**src/rtl/control_unit_pkg.sv**
```systemverilog
// Shared types and constants for the core control unit: ALU ops, bus sources,
// opcodes, register-enable bit positions and the packed control word.
package details;

    localparam int unsigned OPC_W = 8;
    localparam int unsigned WR_W  = 10;
    localparam int unsigned INC_W = 4;

    typedef enum logic [2:0] {
        ALU_IDLE,
        CLR,
        PASS,
        ADD,
        SUB,
        MUL,
        INC
    } alu_op_t;

    typedef enum logic [3:0] {
        BUS_DM,
        BUS_R,
        BUS_IR,
        BUS_RL,
        BUS_RC,
        BUS_RP,
        BUS_RQ,
        BUS_R1,
        BUS_AC
    } bus_in_sel_t;

    // wrEnReg bit positions
    localparam int unsigned WR_AC = 0;
    localparam int unsigned WR_R1 = 1;
    localparam int unsigned WR_RQ = 2;
    localparam int unsigned WR_RP = 3;
    localparam int unsigned WR_RC = 4;
    localparam int unsigned WR_RL = 5;
    localparam int unsigned WR_IR = 6;
    localparam int unsigned WR_PC = 7;
    localparam int unsigned WR_R  = 8;
    localparam int unsigned WR_AR = 9;

    // incReg bit positions
    localparam int unsigned INC_RQ = 0;
    localparam int unsigned INC_RP = 1;
    localparam int unsigned INC_RC = 2;
    localparam int unsigned INC_PC = 3;

    localparam logic [OPC_W-1:0] OP_NOP      = 8'h00;
    localparam logic [OPC_W-1:0] OP_ENDOP    = 8'h01;
    localparam logic [OPC_W-1:0] OP_CLAC     = 8'h02;
    localparam logic [OPC_W-1:0] OP_LDIAC    = 8'h03;
    localparam logic [OPC_W-1:0] OP_LDAC     = 8'h04;
    localparam logic [OPC_W-1:0] OP_STR      = 8'h05;
    localparam logic [OPC_W-1:0] OP_STIR     = 8'h06;
    localparam logic [OPC_W-1:0] OP_JUMP     = 8'h07;
    localparam logic [OPC_W-1:0] OP_JMPNZ    = 8'h08;
    localparam logic [OPC_W-1:0] OP_JMPZ     = 8'h09;
    localparam logic [OPC_W-1:0] OP_MUL      = 8'h0A;
    localparam logic [OPC_W-1:0] OP_ADD      = 8'h0B;
    localparam logic [OPC_W-1:0] OP_SUB      = 8'h0C;
    localparam logic [OPC_W-1:0] OP_INCAC    = 8'h0D;
    localparam logic [OPC_W-1:0] OP_MV_RL_AC = 8'h1F;
    localparam logic [OPC_W-1:0] OP_MV_RP_AC = 8'h2F;
    localparam logic [OPC_W-1:0] OP_MV_RQ_AC = 8'h3F;
    localparam logic [OPC_W-1:0] OP_MV_RC_AC = 8'h4F;
    localparam logic [OPC_W-1:0] OP_MV_R_AC  = 8'h5F;
    localparam logic [OPC_W-1:0] OP_MV_R1_AC = 8'h6F;
    localparam logic [OPC_W-1:0] OP_MV_AC_RP = 8'h7F;
    localparam logic [OPC_W-1:0] OP_MV_AC_RQ = 8'h8F;
    localparam logic [OPC_W-1:0] OP_MV_AC_RL = 8'h9F;
    localparam logic [OPC_W-1:0] OP_INCRC    = 8'hAF;
    localparam logic [OPC_W-1:0] OP_INCRP    = 8'hBF;
    localparam logic [OPC_W-1:0] OP_INCRQ    = 8'hCF;

    typedef struct packed {
        alu_op_t           alu_op;
        logic [WR_W-1:0]   wr_en;
        logic [INC_W-1:0]  inc;
        bus_in_sel_t       bus_sel;
        logic              dm_wr;
        logic              z_wr;
        logic              done;
        logic              ready;
    } ctrl_t;

    localparam ctrl_t CTRL_DEFAULT = '{
        alu_op:  ALU_IDLE,
        wr_en:   '0,
        inc:     '0,
        bus_sel: BUS_DM,
        dm_wr:   1'b0,
        z_wr:    1'b0,
        done:    1'b0,
        ready:   1'b0
    };

endpackage

```
**src/rtl/control_unit.sv**
```systemverilog
// Hardwired Moore control unit for one accumulator core: fetch, decode, execute.
// Optional INC_REGS_EN adds the INCRC/INCRP/INCRQ instructions.
module control_unit
    import details::*;
#(
    parameter int unsigned IR_WIDTH = 8
) (
    input  logic                clk,
    input  logic                rstN,
    input  logic                start,
    input  logic                Zout,
    input  logic [IR_WIDTH-1:0] ins,
    output alu_op_t             aluOp,
    output logic [INC_W-1:0]    incReg,
    output logic [WR_W-1:0]     wrEnReg,
    output bus_in_sel_t         busSel,
    output logic                DataMemWrEn,
    output logic                ZWrEn,
    output logic                done,
    output logic                ready
);

    typedef enum logic [5:0] {
        S_IDLE, S_FETCH1, S_FETCH2, S_FETCH3,
        S_NOP, S_END, S_CLAC,
        S_LDIAC1, S_LDIAC2, S_LDIAC3, S_LDIAC4, S_LDIAC5,
        S_LDAC1, S_LDAC2, S_LDAC3,
        S_STR1, S_STR2, S_STR3,
        S_STIR1, S_STIR2, S_STIR3, S_STIR4, S_STIR5,
        S_JMP1, S_JMP2, S_JMP3, S_SKIP,
        S_MUL, S_ADD, S_SUB, S_INCAC,
        S_MV_RL_AC, S_MV_RP_AC, S_MV_RQ_AC, S_MV_RC_AC, S_MV_R_AC, S_MV_R1_AC,
        S_MV_AC_RP, S_MV_AC_RQ, S_MV_AC_RL,
        S_INCRC, S_INCRP, S_INCRQ
    } state_t;

    state_t state_q, state_nxt;
    ctrl_t  ctrl_q, ctrl_nxt;

    logic [OPC_W-1:0] opcode;
    logic             unused_ins;

    assign opcode     = ins[OPC_W-1:0];
    assign unused_ins = ^ins;

    // First execute state for an opcode; anything unrecognised runs as NOP.
    function automatic state_t decode_op(input logic [OPC_W-1:0] op, input logic z);
        state_t s;
        case (op)
            OP_ENDOP:    s = S_END;
            OP_CLAC:     s = S_CLAC;
            OP_LDIAC:    s = S_LDIAC1;
            OP_LDAC:     s = S_LDAC1;
            OP_STR:      s = S_STR1;
            OP_STIR:     s = S_STIR1;
            OP_JUMP:     s = S_JMP1;
            OP_JMPNZ:    s = z ? S_SKIP : S_JMP1;
            OP_JMPZ:     s = z ? S_JMP1 : S_SKIP;
            OP_MUL:      s = S_MUL;
            OP_ADD:      s = S_ADD;
            OP_SUB:      s = S_SUB;
            OP_INCAC:    s = S_INCAC;
            OP_MV_RL_AC: s = S_MV_RL_AC;
            OP_MV_RP_AC: s = S_MV_RP_AC;
            OP_MV_RQ_AC: s = S_MV_RQ_AC;
            OP_MV_RC_AC: s = S_MV_RC_AC;
            OP_MV_R_AC:  s = S_MV_R_AC;
            OP_MV_R1_AC: s = S_MV_R1_AC;
            OP_MV_AC_RP: s = S_MV_AC_RP;
            OP_MV_AC_RQ: s = S_MV_AC_RQ;
            OP_MV_AC_RL: s = S_MV_AC_RL;
`ifdef INC_REGS_EN
            OP_INCRC:    s = S_INCRC;
            OP_INCRP:    s = S_INCRP;
            OP_INCRQ:    s = S_INCRQ;
`endif
            default:     s = S_NOP;
        endcase
        return s;
    endfunction

    // State register plus a control word registered from the next state,
    // so outputs track the state they belong to without decode glitches.
    always_ff @(posedge clk or negedge rstN) begin
        if (!rstN) begin
            state_q        <= S_IDLE;
            ctrl_q         <= CTRL_DEFAULT;
            ctrl_q.ready   <= 1'b1;
        end else begin
            state_q <= state_nxt;
            ctrl_q  <= ctrl_nxt;
        end
    end

    always_comb begin
        state_nxt = state_q;
        ctrl_nxt  = CTRL_DEFAULT;

        case (state_q)
            S_IDLE:   if (start) state_nxt = S_FETCH1;
            S_FETCH1: state_nxt = S_FETCH2;
            S_FETCH2: state_nxt = S_FETCH3;
            S_FETCH3: state_nxt = decode_op(opcode, Zout);
            S_END:    state_nxt = S_IDLE;
            S_LDIAC1: state_nxt = S_LDIAC2;
            S_LDIAC2: state_nxt = S_LDIAC3;
            S_LDIAC3: state_nxt = S_LDIAC4;
            S_LDIAC4: state_nxt = S_LDIAC5;
            S_LDAC1:  state_nxt = S_LDAC2;
            S_LDAC2:  state_nxt = S_LDAC3;
            S_STR1:   state_nxt = S_STR2;
            S_STR2:   state_nxt = S_STR3;
            S_STIR1:  state_nxt = S_STIR2;
            S_STIR2:  state_nxt = S_STIR3;
            S_STIR3:  state_nxt = S_STIR4;
            S_STIR4:  state_nxt = S_STIR5;
            S_JMP1:   state_nxt = S_JMP2;
            S_JMP2:   state_nxt = S_JMP3;
            default:  state_nxt = S_FETCH1;
        endcase

        // Control word for the state about to be entered.
        case (state_nxt)
            S_IDLE:   ctrl_nxt.ready = 1'b1;
            S_FETCH2, S_LDIAC1, S_STIR1, S_JMP1: begin
                ctrl_nxt.wr_en[WR_IR] = 1'b1;
                ctrl_nxt.inc[INC_PC]  = 1'b1;
            end
            S_END:    ctrl_nxt.done = 1'b1;
            S_CLAC: begin
                ctrl_nxt.alu_op       = CLR;
                ctrl_nxt.wr_en[WR_AC] = 1'b1;
                ctrl_nxt.z_wr         = 1'b1;
            end
            S_LDIAC2, S_STIR2: begin
                ctrl_nxt.bus_sel      = BUS_IR;
                ctrl_nxt.wr_en[WR_AR] = 1'b1;
            end
            S_LDIAC4, S_LDAC2: begin
                ctrl_nxt.bus_sel     = BUS_DM;
                ctrl_nxt.wr_en[WR_R] = 1'b1;
            end
            S_LDIAC5, S_LDAC3: begin
                ctrl_nxt.bus_sel      = BUS_R;
                ctrl_nxt.alu_op       = PASS;
                ctrl_nxt.wr_en[WR_AC] = 1'b1;
            end
            S_STR1, S_STIR3: begin
                ctrl_nxt.bus_sel     = BUS_AC;
                ctrl_nxt.wr_en[WR_R] = 1'b1;
            end
            S_STR2, S_STIR4: ctrl_nxt.dm_wr = 1'b1;
            S_JMP2: begin
                ctrl_nxt.bus_sel      = BUS_IR;
                ctrl_nxt.wr_en[WR_PC] = 1'b1;
            end
            S_SKIP:   ctrl_nxt.inc[INC_PC] = 1'b1;
            S_MUL, S_ADD, S_SUB: begin
                ctrl_nxt.bus_sel      = BUS_R;
                ctrl_nxt.alu_op       = (state_nxt == S_MUL) ? MUL :
                                        (state_nxt == S_ADD) ? ADD : SUB;
                ctrl_nxt.wr_en[WR_AC] = 1'b1;
                ctrl_nxt.z_wr         = 1'b1;
            end
            S_INCAC: begin
                ctrl_nxt.alu_op       = INC;
                ctrl_nxt.wr_en[WR_AC] = 1'b1;
                ctrl_nxt.z_wr         = 1'b1;
            end
            S_MV_RL_AC: begin ctrl_nxt.bus_sel = BUS_AC; ctrl_nxt.wr_en[WR_RL] = 1'b1; end
            S_MV_RP_AC: begin ctrl_nxt.bus_sel = BUS_AC; ctrl_nxt.wr_en[WR_RP] = 1'b1; end
            S_MV_RQ_AC: begin ctrl_nxt.bus_sel = BUS_AC; ctrl_nxt.wr_en[WR_RQ] = 1'b1; end
            S_MV_RC_AC: begin ctrl_nxt.bus_sel = BUS_AC; ctrl_nxt.wr_en[WR_RC] = 1'b1; end
            S_MV_R_AC:  begin ctrl_nxt.bus_sel = BUS_AC; ctrl_nxt.wr_en[WR_R]  = 1'b1; end
            S_MV_R1_AC: begin ctrl_nxt.bus_sel = BUS_AC; ctrl_nxt.wr_en[WR_R1] = 1'b1; end
            S_MV_AC_RP, S_MV_AC_RQ, S_MV_AC_RL: begin
                ctrl_nxt.bus_sel      = (state_nxt == S_MV_AC_RP) ? BUS_RP :
                                        (state_nxt == S_MV_AC_RQ) ? BUS_RQ : BUS_RL;
                ctrl_nxt.alu_op       = PASS;
                ctrl_nxt.wr_en[WR_AC] = 1'b1;
            end
`ifdef INC_REGS_EN
            S_INCRC:  ctrl_nxt.inc[INC_RC] = 1'b1;
            S_INCRP:  ctrl_nxt.inc[INC_RP] = 1'b1;
            S_INCRQ:  ctrl_nxt.inc[INC_RQ] = 1'b1;
`endif
            default: ;
        endcase
    end

    assign aluOp       = ctrl_q.alu_op;
    assign incReg      = ctrl_q.inc;
    assign wrEnReg     = ctrl_q.wr_en;
    assign busSel      = ctrl_q.bus_sel;
    assign DataMemWrEn = ctrl_q.dm_wr;
    assign ZWrEn       = ctrl_q.z_wr;
    assign done        = ctrl_q.done;
    assign ready       = ctrl_q.ready;

endmodule

```
**config.mk**
```make
export PLATFORM = ihp-sg13g2
export DESIGN_NAME = control_unit
export DESIGN_NICKNAME = d
export VERILOG_FILES = /design/src/rtl/control_unit_pkg.sv /design/src/rtl/control_unit.sv
export SDC_FILE = /design/constraint.sdc
export NUM_CORES = 1
export LEC_CHECK = 0
export BUFFER_PORTS_ARGS = -buffer_cell sg13g2_buf_4
export CAP_MARGIN = 40
export CELL_PAD_IN_SITES_DETAIL_PLACEMENT = 1
export CELL_PAD_IN_SITES_GLOBAL_PLACEMENT = 2
export CORE_AREA = 25 25 144 147
export DETAILED_ROUTE_END_ITERATION = 12
export DIE_AREA = 0 0 169 172
export GPL_ROUTABILITY_DRIVEN = 0
export GPL_TIMING_DRIVEN = 0
export PLACE_DENSITY = 0.63
export SYNTH_ARGS = -nofsm -noshare
export SYNTH_HDL_FRONTEND = slang
export SYNTH_SLANG_ARGS = --single-unit
```
**constraint.sdc**
```tcl
create_clock -name clk -period 1.9 [get_ports clk]
set_input_delay 0 -clock clk [delete_from_list [all_inputs] [get_ports clk]]
set_output_delay 0 -clock clk [all_outputs]
set_load 0.01 [all_outputs]
```
Word level (Yosys, flattened, before mapping)
Index checks and enable logic that the tools add are counted.

Bits in latches: 0. Memory bits (writable): 0. Bits in read-only memories: 0. Bits in registers: 28. Memories kept: 0.

Add/sub/neg operators: 0. Bitwise logic cells: 0. Shift operators: 0. Muxes and demuxes: 26. Equality and inequality tests: 71. Div/mod/pow operators: 0. $lt $le $gt $ge: 0. Multiply operators: 0. Reduce and logical (&&, ||, !) cells: 15.

Operators by type and width (number): case mux 6 bit (22 select lines) (1); == test 6 x 5 -> 1 bit, second input constant (20); case mux 6 bit (19 select lines) (1); == test 6 x 4 -> 1 bit, second input constant (12); == test 6 bit, second input constant (8); == test 8 x 4 -> 1 bit, second input constant (6); == test 8 x 3 -> 1 bit, second input constant (4); == test 8 x 7 -> 1 bit, second input constant (4); == test 6 x 3 -> 1 bit, second input constant (5); OR reduction 5 bit (5); == test 6 x 2 -> 1 bit, second input constant (3); == test 8 x 2 -> 1 bit, second input constant (2); == test 8 x 6 -> 1 bit, second input constant (2); == test 8 bit, second input constant (2); case mux 4 bit (4 select lines) (1); 2-to-1 mux 1 bit (15); zero test 6 bit (2); 2-to-1 mux 3 bit (4); case mux 3 bit (4 select lines) (1); OR reduction 10 bit (1); OR reduction 3 bit (3); == test 8 x 1 -> 1 bit, second input constant (1); == test 8 x 5 -> 1 bit, second input constant (1); 2-to-1 mux 4 bit (2); 5 further kinds (6).

Depth between registers and ports, before layout
Gate-level depths: netlist of the first run.

Depth in word-level cells: 7. Mapped depth: 10. Depth with buffers taken out: 8.

Worst setup path after synthesis of the first run
OpenSTA, ideal clock, no wires.

Kind: reg2reg. From: reg state_q[3]. To: reg ctrl_q, in the netlist wrEnReg[0]. Stages on the path, launching flop included: 9. Arrival: 1282 ps. Library setup time: 124 ps. Required time: 1776 ps. Path slack: 494 ps. Path through: dfrbpq_1 > buf_8 > or4_1 > nand4_1 > nand4_1 > nor3_2 > a22oi_1 > a21o_1 > or4_1.

RTL lines: start: declaration (line control_unit.sv:37) `state_t state_q, state_nxt;`; start signal: assignment (line control_unit.sv:90) `state_q <= state_nxt;`; end signal: assignment (line control_unit.sv:91) `ctrl_q <= ctrl_nxt;`; end: declaration (line control_unit.sv:38) `ctrl_t ctrl_q, ctrl_nxt;`.

==> results of run 1 <==
## state kept, by name, indices dropped and copies added, names as in the netlist
signal	cells
wrEnReg	10
aluOp	3
ready	1
ZWrEn	1
busSel	4
incReg	1
done	1
DataMemWrEn	1
state_q	6
## cells by family (layout without fill, tap and decap cells)
| kind of cell | Yosys count | count (layout) |
|---|---|---|
| AND/OR/NAND/NOR | 141 | 141 |
| AO/OA/AOI/OAI | 62 | 62 |
| flip-flops | 28 | 28 |
| buffers and inverters | 33 | 97 |
| XOR/XNOR | 4 | 4 |
| other | 1 | 3 |
| multiplexers | 4 | 4 |
## routing by layer
layer	GRT usage	routed length, um
Metal3	0.0747	4580
Metal5	0	0
Metal4	0	153
Metal2	0.120	5190
## path summary, 6_finish.rpt
check / from / to / slack, ns / depth (start not counted)
worst max-delay path: state_q[1]$_DFF_PN0_ / ZWrEn$_DFF_PN0_ / 0.12 / 11
worst min-delay path: rstN / state_q[4]$_DFF_PN0_ / 0.16 / 2
worst max register to register: state_q[1]$_DFF_PN0_ / ZWrEn$_DFF_PN0_ / 0.12 / 11
worst min register to register: state_q[2]$_DFF_PN0_ / DataMemWrEn$_DFF_PN0_ / 0.42 / 3
max in group asynchronous: rstN / ready$_DFF_PN1_ / 1.40 / 3
min in group clk: ins[3] / busSel[2]$_DFF_PN0_ / 0.25 / 6
## placed cells by master (no fill, tap or decap), types with 14 or more instances in the layout
master	n
o21ai_1	19
a22oi_1	16
nor3_1	17
buf_1	27
and2_1	14
nor2_1	22
buf_4	40
dfrbpq_1	27
nand2_1	15
inv_1	14
## power groups by stage
stage / Combinational (uW) / Sequential, uW / Clock, uW
global route: 1750 / 1020 / 237
finish: 1570 / 1020 / 214
CTS: 1540 / 1020 / 221
detailed placement: 1480 / 1030 / 0
global placement: 1440 / 1030 / 0
floorplan: 972 / 1030 / 0
## metrics by stage
step / util / cell area [sq um] / power (uW)
6_report: 0.333 / 4620 / 2800
5_1_grt: 0.333 / 4620 / 3010
4_1_cts: 0.330 / 4580 / 2780
3_5_place_dp: 0.319 / 4440 / 2500
3_3_place_gp: 0.309 / 4300 / 2460
2_1_floorplan: - / 3850 / 2010
## repair_timing
item                                   in CTS  in global routing
resized for setup                           3                  7
pin swaps                                   4                  4
endpoints found under the hold margin       0                  0
setup buffers                               6                  3
setup endpoints to repair                   6                 16
## cell type report
type,count,area [sq um]
Buffer,18,256
Clock buffer,5,72.6
Fill cell,1051,9270
Inverter,15,83.5
Multi-Input combinational cell,211,2140
Sequential cell,28,1370
Tie cell,3,21.8
Timing Repair Buffer,59,671
==> flow_metrics.py, run 1 <==
metrics = {
    "run_status": {
        "outcome": "complete, no violations",
    },
    "logic_synthesis": {
        "synth-xor-area-share": 0.0151,
        "synth_warnings": 1,
        "yosys_most_used_dff": "dfrbpq_1",
        "netlist_instances": 273,
        "synth_seq_cells": 28,
        "synth-seq-area-share": 0.358,
        "synth-compound-area-share": 0.170,
        "synth_area_sq_mm": 0.00383,
        "synth_area_leaders": "dfrbpq_1, a22oi_1, o21ai_1",
        "yosys-top-cells-count": "dfrbpq_1, nor2_1, o21ai_1, nor3_1, a22oi_1",
        "synth_mux_area_frac": 0.0189,
        "yosysTopAreaCell": "dfrbpq_1",
        "syn_area_per_cell_sq_um": 14.0,
        "synth_top_area_share": 0.358,
        "ys_types": 34,
        "synth_comb_area_leader": "simple AND/OR/NAND/NOR gates",
        "yosysMostFrequentCell": "dfrbpq_1",
        "yosys.area_share.simple": 0.347,
    },
    "cells_and_area": {
        "finalNetCount": 353,
        "antenna_cells": 0,
        "drive_above_1_share": 0.195,
        "syn_to_final_growth_pct": 20.5,
        "final_cells": 339,
    },
    "pwr": {
        "switching_share": 0.377,
        "p_comb_frac": 0.560,
        "power.density_mw_per_mm2": 606,
        "clock_power_share": 0.076,
        "seqPwrFrac": 0.363,
        "switchingPower_uw": 1050,
        "p_leak_uw": 0.568,
        "vdd_drop_max_uv": 8950,
        "p_int_uw": 1740,
    },
    "clocking": {
        "clock_path_buffers": 2,
        "cts_root_buffer": "buf_4",
        "clkLatencyLatePin_ns": 0.20,
        "cts_tree": "done",
        "cts_hold_buf": 0,
        "clkTransAtPathRegs_ns": 0.05,
        "cts.sinks": 28,
        "htreeDepth": 2,
        "cts_buffers": 5,
    },
    "global_route": {
        "overflow": 0,
        "grt.total_usage": 0.0473,
        "antenna_found_initial": 0,
        "grt_max_degree": 9,
        "grt_pass1_wl_um": 15900,
        "grt_pass1_vias": 2376,
    },
    "job": {
        "maxCapViolations": 0,
    },
    "die": {
        "die_y_um": 172,
        "die_w_um": 169,
        "pin_count": 37,
        "row_count": 31,
        "initial_core_util": 0.276,
        "dieArea_sq_mm": 0.0291,
        "fp.coreArea_sq_mm": 0.0139,
        "n_tap_cell": 0,
    },
    "placed_design": {
        "post-place-ws_ns": -0.109,
        "dp.cells": 325,
        "dp_hpwl_um": 8220,
        "io_buffer_count": 31,
    },
    "worst_setup_path": {
        "required_ns": 1.96,
        "path_delay_family": "compound AO/OA/AOI/OAI gates",
        "crit_slowest_cell": "dfrbpq_1",
        "path_cells": "buf_8 > buf_2 > buf_2 > buf_2 > and3_1 > a22oi_1 > a21o_1 > and2_1 > nor4_2 > a22oi_1 > o21ai_1",
        "cp_common_cell": "buf_2",
        "cp-start-kind": "register",
        "crit_fanout": 8,
        "critPathMaxStageDelay_ns": 0.20,
        "crit_arrival_ns": 1.84,
        "path_class": "reg2reg",
        "endpoint_kind": "register",
        "critPathBufInv": 4,
    },
    "detailed_routing": {
        "detail-route-antenna-nets": 0,
        "drtIter0Drc": 128,
        "wl_per_cell_um": 29.3,
        "vias": 2188,
        "viasPerCell": 6.45,
        "routed_wl_um": 9930,
        "drc": 0,
        "dr.pass1.iters": 4,
    },
    "sta": {
        "worst_slew_margin_rel": 0.876,
        "setup_viol": 0,
        "rsz0062_at_grt": "no",
        "hold_viol": 0,
        "finalMaxSlewViolations": 0,
        "timing.fmax_mhz": 562,
        "fanout_violations": 0,
        "worst_pin_slew_ns": 0.311,
        "hold_ws_ns": 0.162,
        "setup_tns_ns": 0,
        "timing.final.crit_share": 0.936,
        "clock_skew_ns": 0.00725,
        "fin_crit_ns": 1.78,
        "setup_ws_ns": 0.121,
    },
    "worst_hold_path": {
        "hold_path.class": "in2async",
    },
}
Power figures use the tool's default switching activity.
==> run 2, diff against run 1 <==
--- a/config.mk
+++ b/config.mk
@@ -14,7 +14,7 @@
 export DIE_AREA = 0 0 169 172
 export GPL_ROUTABILITY_DRIVEN = 0
 export GPL_TIMING_DRIVEN = 0
-export PLACE_DENSITY = 0.63
+export PLACE_DENSITY_LB_ADDON = 0.25
 export SYNTH_ARGS = -nofsm -noshare
 export SYNTH_HDL_FRONTEND = slang
 export SYNTH_SLANG_ARGS = --single-unit
==> run 2 against run 1 <==
  * Sequential share of layout area decreased by 0.13 points
  * Cell area is 0.43% higher
  * Sequential power hardly changed
  * Hold slack got worse by 0.0049 ns
  * Critical endpoint is now wrEnReg[0]$_DFF_PN0_
  * Flip-flop and latch count unchanged
==> flow_metrics.py, run 2 (synthesis results as in run 1) <==
metrics = {
    "clocking": {
        "cts_buffers": 5,
        "clkLatencyLatePin_ns": 0.20,
        "cts_root_buffer": "buf_4",
        "clock_path_buffers": 2,
        "clkTransAtPathRegs_ns": 0.05,
        "cts.sinks": 28,
        "htreeDepth": 2,
        "cts_tree": "done",
        "cts_hold_buf": 0,
    },
    "detailed_routing": {
        "dr.pass1.iters": 4,
        "drc": 0,
        "route.layer.metal2.wl_um": 5330,
        "detail-route-antenna-nets": 0,
        "route.metal4.wl_um": 120,
        "wl_per_cell_um": 29.0,
        "drtIter0Drc": 168,
        "routed_wl_um": 9890,
        "vias": 2170,
        "viasPerCell": 6.36,
        "wl_metal3_um": 4430,
    },
    "worst_setup_path": {
        "path_class": "reg2reg",
        "cp-start-kind": "register",
        "r2r_cells": 11,
        "crit_fanout": 8,
        "rr_startpoint": "state_q[3]$_DFF_PN0_",
        "required_ns": 1.98,
        "endpoint_kind": "register",
        "rrSetupSlack_ns": 0.15,
        "r2r-end": "wrEnReg[0]$_DFF_PN0_",
        "crit_arrival_ns": 1.83,
    },
    "global_route": {
        "antenna_found_initial": 0,
        "overflow": 0,
        "grt_pass1_wl_um": 15400,
        "grt_max_degree": 9,
        "grt_pass1_vias": 2330,
        "grt.total_usage": 0.0464,
    },
    "sta": {
        "rsz0062_at_grt": "no",
        "worst_pin_slew_ns": 0.280,
        "fin_crit_ns": 1.75,
        "clock_skew_ns": 0.00685,
        "hold_viol": 0,
        "fanout_violations": 0,
        "worst_slew_margin_rel": 0.888,
        "setup_tns_ns": 0,
        "timing.final.crit_share": 0.923,
        "setup_viol": 0,
        "timing.fmax_mhz": 570,
        "finalMaxSlewViolations": 0,
    },
    "die": {
        "pin_count": 37,
        "die_y_um": 172,
        "dieArea_sq_mm": 0.0291,
        "n_tap_cell": 0,
        "initial_core_util": 0.276,
        "row_count": 31,
        "die_w_um": 169,
        "fp.coreArea_sq_mm": 0.0139,
    },
    "cells_and_area": {
        "antenna_cells": 0,
        "final_common_cell": "buf_4",
        "syn_to_final_growth_pct": 21.1,
        "finalNetCount": 355,
        "drive_above_1_share": 0.199,
        "layout_common_cells": "buf_4, buf_1, dfrbpq_1",
        "fin_area_sq_mm": 0.00464,
        "largest_reg_flops": 10,
        "final_cells": 341,
    },
    "pwr": {
        "finalPower_uw": 2810,
        "power.density_mw_per_mm2": 606,
        "p_leak_uw": 0.567,
        "vdd_drop_max_uv": 6750,
    },
    "placed_design": {
        "dp_hpwl_um": 8080,
        "io_buffer_count": 31,
        "dp.cells": 325,
        "place_area_sq_mm": 0.00444,
    },
    "job": {
        "maxCapViolations": 0,
    },
    "worst_hold_path": {
        "hold_path.class": "in2async",
    },
    "run_status": {
        "outcome": "complete, no violations",
    },
}
run 2: cell types whose count changed in the layout (fill, tap and decap cells not counted):
cell | before | now
inv_1 | 14 | 13
and3_2 | 1 | 0
buf_1 | 27 | 28
inv_2 | 1 | 2
buf_2 | 9 | 10
and2_1 | 14 | 13
and3_1 | 5 | 6
and2_2 | 0 | 1
run 2: timing repair:
action | in CTS | in global routing
setup buffers | 3 | 8
resized for setup | 2 | 10
pin swaps | 2 | 5
endpoints found under the hold margin | 0 | 0
cloned | 0 | 0
endpoints found under the setup margin | 8 | 19
run 2: how the worst max path moves through the flow:
| stage | from | endpoint | slack [ns] | depth (start not counted) |
|---|---|---|---|---|
| 4_1_cts | state_q[1]$_DFF_PN0_ | wrEnReg[0]$_DFF_PN0_ | 0.002 | 11 |
| 2_1_floorplan | state_q[3]$_DFF_PN0_ | wrEnReg[0]$_DFF_PN0_ | 0.49 | 8 |
| 6_report | state_q[3]$_DFF_PN0_ | wrEnReg[0]$_DFF_PN0_ | 0.15 | 11 |
| 3_5_place_dp | state_q[1]$_DFF_PN0_ | busSel[3]$_DFF_PN0_ | -0.1 | 10 |
| 3_3_place_gp | state_q[4]$_DFF_PN0_ | busSel[3]$_DFF_PN0_ | 0.08 | 8 |
| 5_1_grt | state_q[3]$_DFF_PN0_ | aluOp[0]$_DFF_PN0_ | 0.01 | 11 |
run 2: power by group:
part | switching (uW) | total, uW | internal, uW
Sequential | 34.3 | 1020 | 983
Combinational | 907 | 1580 | 674
Clock | 117 | 215 | 97.4
run 2: stage by stage:
stage,setup WS (ns),hold WS (ns),utilization
6_report,0.147,0.157,0.334
5_1_grt,0.00999,0.170,0.334
4_1_cts,0.00221,0.165,0.327
3_5_place_dp,-0.0977,0.227,0.319
3_3_place_gp,0.0807,0.226,0.309
2_1_floorplan,0.494,0.0970,-
run 2: layer usage:
layer / vias to the layer above / track usage / share of wire
Metal1: 1128 / - / -
Metal5: - / 0 / 0
Metal2: 1021 / 0.121 / 0.54
Metal3: 21 / 0.0713 / 0.45
Metal4: 0 / 0 / 0.012
run 2: critical path: stages (launching register included):
cell	delay, ns
dfrbpq_1	0.19
buf_8	0.08
buf_1	0.15
buf_1	0.13
buf_2	0.12
nor2b_1	0.11
nand3_1	0.10
a21o_1	0.16
and2_2	0.14
nor4_2	0.18
a21o_1	0.17
or4_1	0.10
run 2: final cells by class:
cell class | instances | area (sq um)
sequential | 28 | 1370
tie | 3 | 21.8
buffer | 18 | 256
inverter | 15 | 85.3
clock buffer | 5 | 72.6
fill | 1056 | 9250
timing repair buffer | 61 | 688
multi-input combinational | 211 | 2140
==> run 3, diff against run 2 <==
--- a/config.mk
+++ b/config.mk
@@ -5,16 +5,16 @@
 export SDC_FILE = /design/constraint.sdc
 export NUM_CORES = 1
 export LEC_CHECK = 0
-export BUFFER_PORTS_ARGS = -buffer_cell sg13g2_buf_4
 export CAP_MARGIN = 40
 export CELL_PAD_IN_SITES_DETAIL_PLACEMENT = 1
 export CELL_PAD_IN_SITES_GLOBAL_PLACEMENT = 2
 export CORE_AREA = 25 25 144 147
 export DETAILED_ROUTE_END_ITERATION = 12
 export DIE_AREA = 0 0 169 172
+export DONT_BUFFER_PORTS = 1
 export GPL_ROUTABILITY_DRIVEN = 0
 export GPL_TIMING_DRIVEN = 0
-export PLACE_DENSITY_LB_ADDON = 0.25
+export PLACE_DENSITY = 0.64
 export SYNTH_ARGS = -nofsm -noshare
 export SYNTH_HDL_FRONTEND = slang
 export SYNTH_SLANG_ARGS = --single-unit
==> run 3 against run 2 <==
  * Power fell by 3.1%
  * Via count down 3.8%
  * Sequential power about the same
  * Combinational power decreased by 6%
  * Hold slack worse by 0.013 ns
  * Cell area shrank 9.3%
  * Non-clock buffer count fell by 27
  * Count of clock-buffer cells in the layout unchanged
==> flow_metrics.py, run 3 (synthesis results as in run 1) <==
metrics = {
    "pwr": {
        "vdd_drop_max_uv": 6070,
        "p_leak_uw": 0.587,
        "power.density_mw_per_mm2": 647,
        "finalPower_uw": 2730,
    },
    "detailed_routing": {
        "route.layer.metal2.wl_um": 4820,
        "wl_metal3_um": 4440,
        "routed_wl_um": 9480,
        "detail-route-antenna-nets": 0,
        "vias": 2087,
        "viasPerCell": 6.65,
        "dr.pass1.iters": 4,
        "wl_per_cell_um": 30.2,
        "route.metal4.wl_um": 219,
        "drc": 0,
        "drtIter0Drc": 150,
    },
    "sta": {
        "clock_skew_ns": 0.00473,
        "worst_slew_margin_rel": 0.875,
        "fanout_violations": 0,
        "timing.final.crit_share": 0.938,
        "worst_pin_slew_ns": 0.314,
        "finalMaxSlewViolations": 0,
        "fin_crit_ns": 1.78,
        "setup_viol": 0,
        "hold_ws_ns": 0.144,
        "timing.fmax_mhz": 561,
        "hold_viol": 0,
    },
    "die": {
        "row_count": 31,
        "fp.coreArea_sq_mm": 0.0139,
        "n_tap_cell": 0,
        "initial_core_util": 0.276,
        "die_w_um": 169,
        "pin_count": 37,
        "die_y_um": 172,
        "dieArea_sq_mm": 0.0291,
    },
    "global_route": {
        "antenna_found_initial": 0,
        "grt.total_usage": 0.0443,
        "overflow": 0,
        "grt_max_degree": 29,
        "grt_pass1_vias": 2164,
        "grt_pass1_wl_um": 14500,
    },
    "clocking": {
        "clkTransAtPathRegs_ns": 0.05,
        "clock_path_buffers": 2,
        "cts_buffers": 5,
        "cts_root_buffer": "buf_4",
        "clkLatencyLatePin_ns": 0.19,
        "cts.sinks": 28,
        "htreeDepth": 2,
        "cts_tree": "done",
    },
    "worst_hold_path": {
        "hold_depth": 4,
        "hold_path.class": "in2reg",
    },
    "cells_and_area": {
        "layout_common_cells": "buf_1, dfrbpq_1, nor2_1",
        "antenna_cells": 0,
        "final_common_cell": "buf_1",
        "fillers": 1065,
        "drive_above_1_share": 0.108,
        "syn_to_final_growth_pct": 9.84,
        "finalNetCount": 328,
        "largest_reg_flops": 10,
    },
    "worst_setup_path": {
        "r2r_cells": 11,
        "crit_fanout": 8,
        "critPathMaxStageDelay_ns": 0.21,
        "crit_slowest_cell": "or4_1",
        "cp_common_cell": "buf_2",
        "cp-start-kind": "register",
        "crit_arrival_ns": 1.86,
        "required_ns": 1.97,
        "path_cells": "buf_8 > buf_2 > buf_2 > buf_2 > o21ai_1 > nand4_1 > buf_2 > nor3_2 > a22oi_1 > a21o_1 > or4_1",
        "endpoint_kind": "register",
        "path_class": "reg2reg",
    },
    "job": {
        "maxCapViolations": 0,
    },
    "placed_design": {
        "dp_hpwl_um": 7640,
        "io_buffer_count": 0,
    },
    "run_status": {
        "outcome": "complete, no violations",
    },
}
## run 3: path summary, 6_finish.rpt
| check | start | end | slack, ns |
|---|---|---|---|
| max reg2reg | state_q[1]$_DFF_PN0_ | wrEnReg[0]$_DFF_PN0_ | 0.12 |
| min | ins[7] | state_q[4]$_DFF_PN0_ | 0.14 |
| max in group asynchronous | rstN | busSel[0]$_DFF_PN0_ | 1.20 |
| max | state_q[1]$_DFF_PN0_ | wrEnReg[0]$_DFF_PN0_ | 0.12 |
| min in group asynchronous | rstN | state_q[4]$_DFF_PN0_ | 0.60 |
| min reg2reg | state_q[2]$_DFF_PN0_ | DataMemWrEn$_DFF_PN0_ | 0.40 |
## run 3: per-stage QoR
stage | cell area (sq um) | setup slack [ns] | TNS, ns | util | std cells
final | 4210 | 0.119 | 0 | 0.303 | 314
after global routing | 4210 | -0.00883 | -0.00883 | 0.303 | 314
after CTS | 4070 | 0.00665 | 0 | 0.293 | 298
after detailed placement | 3950 | -0.102 | -0.248 | 0.284 | 289
after global placement | 3850 | 0.0803 | 0 | 0.277 | 275
after floorplan | 3850 | 0.494 | 0 | - | 275
## run 3: worst max-delay path, delay by kind of cell, from the launching register on
kind	cells	cell delay [ns]
AO/OA/AOI/OAI	3	0.48
AND/OR/NAND/NOR	3	0.45
flip-flops	1	0.19
buffers and inverters	5	0.53
## run 3: timing repair
item,in CTS,in global routing
hold buffers,1,0
setup buffers,3,11
setup endpoints to repair,6,19
endpoints found under the hold margin,28,0
gates resized for setup,1,6
pin swaps,2,5
## run 3: layer usage
layer,global-route usage,part of all wire,up-vias
Metal1,-,-,1075
Metal2,0.110,0.51,978
Metal3,0.0708,0.47,34
Metal4,0.00111,0.023,0
Metal5,0,0,-
## run 3: power by group
| group | switching (uW) | internal (uW) |
|---|---|---|
| logic | 869 | 610 |
| registers | 54.7 | 983 |
| clock network | 110 | 97.2 |
## run 3: area by class of cell
| type | instances | area [sq um] | share of cell area |
|---|---|---|---|
| plain buffers | 18 | 256 | 0.0607 |
| repair buffers | 34 | 276 | 0.0655 |
| flip-flops and latches | 28 | 1370 | 0.326 |
| inverters | 15 | 83.5 | 0.0198 |
| clock buffers | 5 | 72.6 | 0.0172 |
| multi-input cells | 211 | 2130 | 0.505 |
| tie cells | 3 | 21.8 | 0.00517 |
